[src/rtl/fetch_sequencer.sv]
// Instruction fetch sequencer: boot-loads instruction memory, then fetches
// sequentially with stall, redirect and halt control until reset.
module fetch_sequencer #(
    parameter logic [31:0] RESET_PC = 32'h0000_0000,
    parameter int          AW       = 10
) (
    input  logic          clk,
    input  logic          rst_n,
    input  logic          ld_valid,
    input  logic [31:0]   ld_data,
    input  logic          ld_last,
    output logic          ld_ready,
    input  logic          stall,
    input  logic          redirect_valid,
    input  logic [31:0]   redirect_pc,
    input  logic          halt_req,
    output logic [AW-1:0] mem_addr,
    output logic          mem_we,
    output logic [31:0]   mem_wdata,
    input  logic [31:0]   mem_rdata,
    output logic [31:0]   if_pc,
    output logic [31:0]   if_instr,
    output logic          if_valid,
    output logic          halted,
    output logic          align_err,
    output logic [1:0]    state_dbg
);

    // Handshake: a load word transfers on a rising clk edge where
    // ld_valid && ld_ready; the offering side may change ld_data freely otherwise.
    localparam logic [1:0] ST_LOAD = 2'd0;
    localparam logic [1:0] ST_RUN  = 2'd1;
    localparam logic [1:0] ST_HALT = 2'd2;

    localparam logic [AW-1:0] CNT_MAX = '1;

    logic [1:0]    state_q,     state_d;
    logic [AW-1:0] ld_cnt_q,    ld_cnt_d;
    logic [31:0]   pc_q,        pc_d;
    logic [31:0]   if_pc_q,     if_pc_d;
    logic [31:0]   if_instr_q,  if_instr_d;
    logic          if_valid_q,  if_valid_d;
    logic          align_err_q, align_err_d;
    logic          ld_accept;

    // ld_ready is gated by rst_n so it stays low while reset is held.
    assign ld_ready  = rst_n && (state_q == ST_LOAD);
    assign ld_accept = ld_valid && ld_ready;
    assign mem_we    = ld_accept;
    assign mem_wdata = ld_data;
    assign mem_addr  = (state_q == ST_LOAD) ? ld_cnt_q : pc_q[AW+1:2];

    assign if_pc     = if_pc_q;
    assign if_instr  = if_instr_q;
    assign if_valid  = if_valid_q;
    assign halted    = (state_q == ST_HALT);
    assign align_err = align_err_q;
    assign state_dbg = state_q;

    always_comb begin
        state_d     = state_q;
        ld_cnt_d    = ld_cnt_q;
        pc_d        = pc_q;
        if_pc_d     = if_pc_q;
        if_instr_d  = if_instr_q;
        if_valid_d  = if_valid_q;
        align_err_d = align_err_q;
        case (state_q)
            ST_LOAD: begin
                if_valid_d = 1'b0;
                if (ld_accept) begin
                    if (ld_cnt_q != CNT_MAX) ld_cnt_d = ld_cnt_q + 1'b1;
                    if (ld_last || (ld_cnt_q == CNT_MAX)) state_d = ST_RUN;
                end
            end
            ST_RUN: begin
                if (halt_req) begin
                    state_d    = ST_HALT;
                    if_valid_d = 1'b0;
                end else if (redirect_valid) begin
                    // A redirect flushes the fetch register even during a stall.
                    if_valid_d = 1'b0;
                    if (redirect_pc[1:0] == 2'b00) begin
                        pc_d = redirect_pc;
                    end else begin
                        align_err_d = 1'b1;
                        state_d     = ST_HALT;
                    end
                end else if (!stall) begin
                    if_instr_d = mem_rdata;
                    if_pc_d    = pc_q;
                    if_valid_d = 1'b1;
                    pc_d       = pc_q + 32'd4;
                end
            end
            ST_HALT: begin
                if_valid_d = 1'b0;
            end
            default: begin
                state_d    = ST_LOAD;
                if_valid_d = 1'b0;
            end
        endcase
    end

    always_ff @(posedge clk or negedge rst_n) begin
        if (!rst_n) begin
            state_q     <= ST_LOAD;
            ld_cnt_q    <= '0;
            pc_q        <= RESET_PC;
            if_pc_q     <= '0;
            if_instr_q  <= '0;
            if_valid_q  <= 1'b0;
            align_err_q <= 1'b0;
        end else begin
            state_q     <= state_d;
            ld_cnt_q    <= ld_cnt_d;
            pc_q        <= pc_d;
            if_pc_q     <= if_pc_d;
            if_instr_q  <= if_instr_d;
            if_valid_q  <= if_valid_d;
            align_err_q <= align_err_d;
        end
    end

endmodule

[config.mk]
export PLATFORM = ihp-sg13g2
export DESIGN_NAME = fetch_sequencer
export DESIGN_NICKNAME = d
export VERILOG_FILES = /design/src/rtl/fetch_sequencer.sv
export SDC_FILE = /design/constraint.sdc
export NUM_CORES = 1
export LEC_CHECK = 0
export ABC_AREA = 1
export CAP_MARGIN = 20
export CORE_MARGIN = 35
export CORE_UTILIZATION = 55
export DETAILED_ROUTE_END_ITERATION = 8
export DONT_BUFFER_PORTS = 1
export PLACE_DENSITY = 0.78
export SLEW_MARGIN = 20
export SYNTH_ARGS = -nofsm -noshare
export SYNTH_HDL_FRONTEND = slang
export SYNTH_SLANG_ARGS = --single-unit
[constraint.sdc]
create_clock -name clk -period 4.05 [get_ports clk]
set_input_delay 1.0125 -clock clk [delete_from_list [all_inputs] [get_ports clk]]
set_output_delay 1.0125 -clock clk [all_outputs]
set_load 0.005 [all_outputs]
==> metrics.md, run 1 <==
| Metric | Value |
|---|---|
| Vias | `between 3,000 and 4,000` |
| Wire per inst | `around 37 µm` |
| Dpl hpwl | `about 16,000 µm` |
| Post-Synthesis Cells | `about 540` |
| Nets | `about 630` |
| Power share of the clock group | `between 10% and 20%` |
| I/O Buffers | `0` |
| Peak VDD IR | `between 4 and 5 mV` |
| Pleak | `473.7 nW` |
| Crit start category | `flop` |
| Flop pwr share | `68.4%` |
| CP max stage cell | `nand4_1` |
| Total GRT Usage | `~6.4%` |
| Setup skew after layout | `7.013 ps` |
| Reg2Reg Launch Point | `pc_q[2]` |
| CP Launch Point | `pc_q[2]` |
| Final Cycle Share | `72.13%` |
| DRC viols | `0` |
| Max-fanout violation count | `1` |
| Worst path bufs/invs | `0` |
| Die X | `between 200 and 250 µm` |
| #FFs+latches synth | `110` |
| Clk buf depth | `2` |
| Synth top area share | `between 50 and 60%` |
| # Taps | `0` |
| Clk root buf | `buf_4` |
| Normalized max-slew margin | `87.11%` |
| Die H | `between 200 and 250 µm` |
| Most frequent cells in the layout | `dfrbpq_1, o21ai_1, inv_1` |
| Post-route ant nets | `0` |
| Fin. max-slew vios | `0` |
| Hold Crit Class | `flop to flop` |
| Cell Chain, Critical Path | `nand3_1, nor3_2, nand4_1, nor3_2, nand4_1, nor3_2, nand4_1, nor3_2, nand4_1, nor3_2, nand2_2, nand2_1, nand3_1, nand2b_1, o21ai_1` |
| Switch Pwr | `about 0.00075 W` |
| DIE AREA | `around 40,000 µm²` |
| Sw Ratio | `approximately 23%` |
| CP top delay family | `simple AND/OR/NAND/NOR gates` |
| Pwr dens | `345.3 nW/µm²` |
| Pin count of the biggest net entering global routing | `about 110` |
| H-tree levels | `4` |
| CTS tree | `done` |
| Total negative slack | `0 ps` |
| Cts hold-fix bufs | `0` |
| Overall power | `~0.0033 W` |
| Pint | `around 0.0025 W` |
| FMAX | `342.3 MHz` |
| Worst-Skew Late Latency | `330 ps` |
| Fraction of layout cells with a size suffix above 1 | `approximately 4.5%` |
| Top cell by count, worst path | `nor3_2` |
| Area added between synthesis and finish | `2.196%` |
| Final min period | `2921 ps` |
| Crit path kind | `flop to flop` |
| Antenna cells | `0` |
| Dominant cell type by area after synthesis | `dfrbpq_1` |
| Initial core utilization | `between 50% and 60%` |
| Initial antenna violation count | `0` |
| Yosys Warn Count | `1` |
| Final setup violation count | `0` |
| Clock-pin slew of the registers on the worst-case setup and hold paths | `roughly 40 ps` |
| Max Cap Violations | `0` |
| Drt pass-1 iters | `4` |
| RSZ-0062 raised after global routing | `false` |
| Net Count, Synth | `between 600 and 700` |
| Final wirelength | `19,830 µm` |
| Crit path required time | `between 4000 and 5000 ps` |
| Total CTS buffers | `17` |
| Hold path startpoint | `pc_q[0]` |
| Count of different cell masters after synthesis | `23` |
| Max FO, Critical Path | `7` |
| Vias per inst | `between 6 and 7` |
| Comb power frac | `roughly 15%` |
| Most common cell after layout, fill and taps aside | `dfrbpq_1` |
| Tightest Pin Transition | `~320 ps` |
| Area of the core | `~16,000 µm²` |
| FP Rows | `33` |
| # resized after CTS | `0` |
| Synthesized area per cell | `roughly 17 µm²` |
| Number of I/O pins | `between 200 and 250` |
| CP max stage delay | `300 ps` |
| CP arrival | `3130 ps` |
| Util after Layout | `between 50% and 60%` |
| Worst Setup End Kind | `flop` |
| Seq/Total Area, Yosys | `57.73%` |
| Largest cells by area after synthesis | `dfrbpq_1, mux2_1, o21ai_1` |
| Failing checks | `max-fanout violations` |
| Mapped cell area | `about 9300 µm²` |
| Placer congestion estimate | `approximately 0.59` |
| GRT Residual Overflow | `0` |
| Final hold violations | `0` |
| First-pass GRT wire length | `roughly 28,000 µm` |
| Number of setup buffers added after CTS | `0` |
| Vias in the first global route | `between 3,000 and 4,000` |
| Initial DRC count | `194` |
| Status | `complete, but fails checks` |
| Sink Count | `110` |
==> flip-flops by register name, summed over array words and instances (netlist names) <==
| name | cells |
|---|---|
| align_err | 1 |
| ld_cnt_q | 10 |
| state_dbg | 2 |
| if_instr | 32 |
| if_pc | 32 |
| pc_q | 32 |
| if_valid | 1 |
==> Yosys cell counts <==
master,n
and3_1,1
nand2_2,2
dfrbpq_1,110
buf_2,1
a21o_1,16
mux2_1,32
nand3b_1,4
a21oi_1,52
nand4_1,5
nor4_1,2
a22oi_1,7
nand2b_1,7
inv_1,54
nor2_1,49
nand3_1,8
nor2b_1,2
and2_1,2
nor3_1,3
o21ai_1,58
nor3_2,5
buf_1,56
nand2_1,46
xnor2_1,17
==> metal layers <==
metal | global-route usage (%) | vias to the layer above | routed length, µm
Metal5 | 0 | - | 0
Metal4 | 0.1759 | 0 | 415
Metal3 | 10.80 | 62 | 9605
Metal2 | 15.02 | 1683 | 9807
Metal1 | - | 1834 | -
==> metrics by stage <==
stage | instances | instance area (µm²) | worst slack (ps) | hold WS, ps
3_5_place_dp | 512 | 9137 | 1155 | 281.0
3_3_place_gp | 512 | 9137 | 1290 | 274.9
5_1_grt | 531 | 9540 | 774.3 | 304.8
4_1_cts | 531 | 9540 | 1136 | 292.1
2_1_floorplan | 539 | 9335 | 1685 | 254.0
6_report | 531 | 9540 | 1129 | 285.9
==> final timing paths <==
kind                           endpoint  cells after the start  slack [ps]
min in group asynchronous  if_instr[17]                      0         790
setup / recovery               pc_q[29]                     15        1130
max in group asynchronous       pc_q[2]                      0        3170
setup reg to reg               pc_q[29]                     15        1130
hold reg to reg                 pc_q[0]                      2         290
hold / removal                  pc_q[0]                      2         290
==> layout make-up <==
| class | instances | area [µm²] |
|---|---|---|
| Inverter | 54 | 293.9 |
| Multi-Input combinational cell | 318 | 3237 |
| Clock inverter | 2 | 10.89 |
| Clock buffer | 17 | 391.9 |
| Sequential cell | 110 | 5389 |
| Timing Repair Buffer | 30 | 217.7 |
| Fill cell | 813 | 6686 |
==> cell families (layout without fill, tap and decap cells) <==
family | count (synthesis) | after routing | share of synthesized area, %
AND/OR/NAND/NOR | 136 | 136 | 12.13
AO/OA/AOI/OAI | 133 | 133 | 13.68
buffers and inverters | 111 | 103 | 7.600
multiplexers | 32 | 32 | 6.220
flip-flops | 110 | 110 | 57.73
XOR/XNOR | 17 | 17 | 2.643
==> worst register-to-register path: stages (launching register included) <==
cell and delay [ps]:
dfrbpq_1 210, nand3_1 190, nor3_2 180, nand4_1 210
nor3_2 150, nand4_1 270, nor3_2 200, nand4_1 300
nor3_2 200, nand4_1 290, nor3_2 270, nand2_2 90
nand2_1 40, nand3_1 80, nand2b_1 60, o21ai_1 50
==> power groups by stage <==
| stage | combinational (W) | clock (W) | sequential, W |
|---|---|---|---|
| finish | 0.000487 | 0.000553 | 0.00225 |
| global route | 0.000557 | 0.000607 | 0.00230 |
| CTS | 0.000492 | 0.000568 | 0.00227 |
| detailed placement | 0.000486 | 0 | 0.00229 |
| global placement | 0.000470 | 0 | 0.00228 |
| floorplan | 0.000390 | 0 | 0.00217 |
Power figures use the tool's default switching activity.
==> run 2: changes to the inputs <==
ABC_AREA = 0   (was 1)
PLACE_DENSITY = 0.81   (was 0.78)
clock period = 2.6 ns   (was 4.05 ns; I/O delays follow)
==> metrics.md, run 2 <==
| Metric | Value |
|---|---|
| Synth top area share | `55.51%` |
| Initial core utilization | `57.02%` |
| Tightest Pin Transition | `585.5 ps` |
| Hold path startpoint | `pc_q[1]` |
| Vias in the first global route | `~3,800` |
| Placer congestion estimate | `between 0.5 and 0.6` |
| DIE AREA | `just over 40,000 µm²` |
| Dominant cell type by area after synthesis | `dfrbpq_1` |
| Max-fanout violation count | `1` |
| Reg2Reg Launch Point | `state_dbg[1]` |
| # resized after CTS | `0` |
| Most frequent cell after synthesis | `dfrbpq_1` |
| Vias | `roughly 4,000` |
| #FFs+latches synth | `between 100 and 150` |
| Place WS | `a little under 500 ps` |
| Post-route ant nets | `0` |
| Most frequent cells in the layout | `dfrbpq_1, o21ai_1, mux2_1` |
| H-tree levels | `4` |
| RR Endpoint | `if_instr[24]` |
| Switch Pwr | `approximately 0.00099 W` |
| Net Count, Synth | `about 640` |
| Final min period | `~2000 ps` |
| Total GRT Usage | `between 6 and 7%` |
| Crit start category | `flop` |
| Reg2Reg Setup Slack | `820 ps` |
| Crit path kind | `flop to primary output` |
| Ys flop type | `dfrbpq_1` |
| Fin. max-slew vios | `0` |
| Post-Synthesis Cells | `roughly 530` |
| Pin count of the biggest net entering global routing | `113` |
| Flop pwr share | `70.6%` |
| Wire per inst | `between 40 and 50 µm` |
| Hold EP | `pc_q[1]` |
| Largest cells by area after synthesis | `dfrbpq_1, mux2_1, o21ai_1` |
| CP arrival | `1370 ps` |
| Comb power frac | `11.2%` |
| FP Rows | `34` |
| GRT Residual Overflow | `0` |
| Initial DRC count | `268` |
| Yosys Warn Count | `1` |
| Initial antenna violation count | `0` |
| Synthesized area per cell | `between 15 and 20 µm²` |
| Area added between synthesis and finish | `0.9905%` |
| Count of different cell masters after synthesis | `32` |
| Final setup violation count | `0` |
| Nets | `615` |
| Number of I/O pins | `between 200 and 250` |
| Total CTS buffers | `17` |
| Sw Ratio | `20.89%` |
| DRC viols | `0` |
| Hold Crit Class | `flop to flop` |
| Status | `complete, but fails checks` |
| Worst-Skew Late Latency | `between 300 and 400 ps` |
| Die H | `between 200 and 250 µm` |
| Top cells by count, synth | `dfrbpq_1, buf_1, o21ai_1` |
| I/O Buffers | `0` |
| Clk root buf | `buf_4` |
| Cts hold-fix bufs | `0` |
| Normalized max-slew margin | `between 70% and 80%` |
| Peak VDD IR | `5.309 mV` |
| Final wirelength | `21,570 µm` |
| Final Cycle Share | `77.59%` |
| Antenna cells | `0` |
| Max Cap Violations | `0` |
| Pint | `roughly 0.0037 W` |
| Pleak | `506.2 nW` |
| Pwr dens | `482.1 nW/µm²` |
| Most common cell after layout, fill and taps aside | `dfrbpq_1` |
| Crit path required time | `approximately 2000 ps` |
| Final hold violations | `0` |
| Total negative slack | `0 ps` |
| Area of the core | `between 15,000 and 20,000 µm²` |
| Vias per inst | `approximately 7.6` |
| First-pass GRT wire length | `between 30,000 and 40,000 µm` |
| Hold Crit Depth | `1` |
| CTS tree | `done` |
| Drt pass-1 iters | `4` |
| Die X | `roughly 200 µm` |
| Seq/Total Area, Yosys | `55.51%` |
| Failing checks | `max-fanout violations` |
| Number of setup buffers added after CTS | `0` |
| Max FO, Critical Path | `8` |
| # Taps | `0` |
| Clk buf depth | `2` |
| RSZ-0062 raised after global routing | `false` |
| Power share of the clock group | `between 10% and 20%` |
| Clock-pin slew of the registers on the worst-case setup and hold paths | `~40 ps` |
| Dpl hpwl | `roughly 17,000 µm` |
| Fraction of layout cells with a size suffix above 1 | `approximately 4.5%` |
| Setup slack after layout | `582.7 ps` |
| Reg2Reg Depth | `7` |
| FMAX | `~500 MHz` |
| Hold_ws | `roughly 270 ps` |
| Mapped cell area | `around 9700 µm²` |
| Worst Setup End Kind | `primary output` |
| Setup skew after layout | `between 4 and 5 ps` |
| Sink Count | `110` |
run 2: per-layer routing:
metal	track usage (%)	wire [µm]
Metal2	17.06	10830
Metal5	0	0
Metal4	0.2086	1155
Metal3	10.60	9574
run 2: worst max-delay path, cell delays in order (launching register included):
cell and delay, ps:
dfrbpq_1 230, nor2_1 330, buf_1 250, mux2_1 230
run 2: power groups by stage:
stage / clock network (W) / logic [W] / registers, W
finish: 0.000858 / 0.000531 / 0.00334
global route: 0.000933 / 0.000602 / 0.00341
CTS: 0.000878 / 0.000538 / 0.00337
detailed placement: 0 / 0.000533 / 0.00339
global placement: 0 / 0.000511 / 0.00338
floorplan: 0 / 0.000498 / 0.00319
run 2: how the worst max path moves through the flow:
| stage | from | depth (start not counted) | slack, ps | to |
|---|---|---|---|---|
| after floorplan | redirect_valid | 6 | 980 | if_pc[12] |
| after global placement | redirect_valid | 6 | 580 | if_instr[23] |
| after detailed placement | redirect_valid | 6 | 490 | if_instr[24] |
| after CTS | state_dbg[0] | 3 | 570 | mem_addr[5] |
| after global routing | state_dbg[0] | 3 | 490 | mem_addr[5] |
| final | state_dbg[0] | 3 | 580 | mem_addr[5] |
run 2: through the flow:
step / utilization [%] / cells / cell area [µm²] / power, W
final: 57.59 / 512 / 9805 / 0.004727
after global routing: 57.59 / 512 / 9805 / 0.004947
after CTS: 57.59 / 512 / 9805 / 0.004784
after detailed placement: 55.22 / 493 / 9402 / 0.003926
after global placement: 55.22 / 493 / 9402 / 0.003887
after floorplan: - / 532 / 9709 / 0.003692
run 2: final cells by class:
cell class | instances | area, µm²
inverters | 25 | 136.1
repair buffers | 32 | 272.2
flip-flops and latches | 110 | 5389
multi-input cells | 326 | 3605
clock inverters | 2 | 10.89
clock buffers | 17 | 391.9
fillers | 874 | 7221
run 2: cell families (layout without fill, tap and decap cells):
group / count (synthesis) / count (layout) / synth area share (%)
compound gates: 100 / 100 / 10.20
xor+xnor: 8 / 8 / 1.196
buf+inv: 96 / 76 / 7.363
flops: 110 / 110 / 55.51
mux: 54 / 54 / 10.09
simple gates: 164 / 164 / 15.64
==> run 3: changes to the inputs <==
ABC_AREA = 1   (was 0)
PLACE_DENSITY = 0.78   (was 0.81)
clock period = 1.9 ns   (was 2.6 ns; I/O delays follow)
==> metrics.md, run 3 (synthesis gave the netlist of run 1 again) <==
| Metric | Value |
|---|---|
| Initial antenna violation count | `0` |
| CP Launch Point | `pc_q[4]` |
| Final Cycle Share | `108.0%` |
| Worst-Skew Late Latency | `~330 ps` |
| Sink Count | `110` |
| Wire per inst | `35.49 µm` |
| Top cell by count, worst path | `nor3_2` |
| Wire length on Metal2 | `around 10,000 µm` |
| FP Rows | `33` |
| Final hold violations | `0` |
| Status | `complete, but fails checks` |
| I/O Buffers | `0` |
| Placed inst area | `9351 µm²` |
| GRT Residual Overflow | `0` |
| Most common cell after layout, fill and taps aside | `dfrbpq_1` |
| FMAX | `approximately 490 MHz` |
| Drt pass-1 iters | `4` |
| Max FO, Critical Path | `3` |
| Normalized max-slew margin | `87.74%` |
| CP max stage delay | `between 150 and 200 ps` |
| Hold Crit Class | `primary input to flop` |
| Die H | `approximately 200 µm` |
| Crit start category | `flop` |
| Peak VDD IR | `between 6 and 7 mV` |
| Clock-pin slew of the registers on the worst-case setup and hold paths | `about 40 ps` |
| Initial core utilization | `57.53%` |
| Antenna cells | `0` |
| Hold path startpoint | `stall` |
| Area of the core | `roughly 16,000 µm²` |
| Reg2Reg Setup Slack | `-150 ps` |
| Max Cap Violations | `0` |
| Finished Layout Cells | `approximately 570` |
| Post-route ant nets | `0` |
| Number of I/O pins | `216` |
| Sw Ratio | `around 23%` |
| Metal4 wire len | `slightly above 400 µm` |
| Cell Chain, Critical Path | `nand3_1, nor3_2, nand4_1, nor3_2, nand4_1, nor3_2, nand4_1, nor3_2, nand4_1, nor3_2, buf_2, nand2_2, nand2_2, nand3_1, nand2b_1, o21ai_1` |
| Switch Pwr | `0.001622 W` |
| CTS tree | `done` |
| # Taps | `0` |
| Placed cells | `roughly 540` |
| Max-fanout violation count | `1` |
| Most frequent cells in the layout | `dfrbpq_1, buf_1, o21ai_1` |
| Vias per inst | `about 6.5` |
| Reg2Reg Depth | `16` |
| CP arrival | `2260 ps` |
| Setup skew after layout | `approximately 4.3 ps` |
| Pint | `between 0.005 and 0.006 W` |
| Placer congestion estimate | `between 0.5 and 0.6` |
| Pin count of the biggest net entering global routing | `about 110` |
| Die X | `~200 µm` |
| Crit path required time | `~2100 ps` |
| Failing checks | `max-fanout violations, negative setup slack` |
| Tightest Pin Transition | `307.4 ps` |
| Vias | `about 3,700` |
| DIE AREA | `between 40,000 and 50,000 µm²` |
| Fraction of layout cells with a size suffix above 1 | `under 10%` |
| Vias in the first global route | `between 3,000 and 4,000` |
| Fin. max-slew vios | `0` |
| DRC viols | `0` |
| Total GRT Usage | `about 6.6%` |
| Initial DRC count | `between 150 and 200` |
| First-pass GRT wire length | `approximately 29,000 µm` |
| Clk root buf | `buf_4` |
| Finished Cell Area | `a little under 10,000 µm²` |
| Critical Path End | `pc_q[29]` |
| RR Endpoint | `pc_q[29]` |
| Setup slack after layout | `-152.2 ps` |
| Comb power frac | `15.5%` |
| Power share of the clock group | `between 10% and 20%` |
| RSZ-0062 raised after global routing | `true` |
| Total CTS buffers | `17` |
| Clk buf depth | `2` |
| Area added between synthesis and finish | `5.695%` |
| Nets | `about 670` |
| Crit path kind | `flop to flop` |
| Final setup violation count | `9` |
| CP max stage cell | `nand4_1` |
| Pleak | `approximately 460 nW` |
| H-tree levels | `4` |
| Reg2Reg Launch Point | `pc_q[4]` |
| Flop pwr share | `67.9%` |
| Dpl hpwl | `16,200 µm` |
| Worst Setup End Kind | `flop` |
| Pwr dens | `just over 700 nW/µm²` |
| Final wirelength | `around 20,000 µm` |
| Final min period | `around 2000 ps` |
| Metal3 routed WL | `around 9700 µm` |
[run 3: worst max-delay path: cells and delay by family (launching register included)]
family | cells | cell delay, ps
and+or+nand+nor | 14 | 1560
DFF | 1 | 180
buffers and inverters | 1 | 120
AOI/OAI and AO/OA | 1 | 50
[run 3: timing repair]
item | in CTS | in global routing
resized for setup | 9 | 4
hold buffers | 0 | 0
setup endpoints to repair | 9 | 17
pin swaps | 2 | 3
setup buffers | 12 | 6
[run 3: cell type report]
| class | instances | area (µm²) |
|---|---|---|
| clock buffer | 17 | 391.9 |
| inverter | 54 | 295.7 |
| multi-input combinational | 318 | 3271 |
| sequential | 110 | 5389 |
| clock inverter | 2 | 10.89 |
| timing repair buffer | 68 | 508.0 |
| fill | 799 | 6359 |
[run 3: worst min path at each step]
stage          endpoint  slack (ps)  cells after the start
2_1_floorplan   pc_q[0]         250                      2
3_3_place_gp    pc_q[1]         260                      2
3_5_place_dp    pc_q[1]         260                      2
4_1_cts        if_valid         200                      1
5_1_grt        if_valid         190                      1
6_report       if_valid         210                      1
[run 3: per-stage QoR]
step	utilization, %	hold WS, ps	setup WS (ps)	setup TNS (ps)	total power [W]
floorplan	-	254.0	-464.8	-2931	0.005470
global placement	57.63	264.8	-68.93	-281.9	0.005892
detailed placement	57.63	264.8	-142.4	-818.4	0.005962
CTS	60.82	200.4	-172.2	-1292	0.007152
global route	60.81	186.0	-399.9	-3365	0.007446
finish	60.81	213.8	-152.2	-1070	0.007080
[run 3: power groups by stage]
stage               Sequential (W)  Clock [W]  Combinational, W
global route               0.00491    0.00129           0.00125
floorplan                  0.00464          0          0.000835
global placement           0.00485          0           0.00104
CTS                        0.00485    0.00120           0.00110
detailed placement         0.00488          0           0.00108
finish                     0.00481    0.00118           0.00109
[run 3: routing by layer]
metal	up-vias	part of all wire, %	global-route usage, %
Metal1	1900	-	-
Metal2	1702	50	15.80
Metal3	86	48	11.07
Metal4	2	2.0	0.1430
Metal5	-	0.069	0
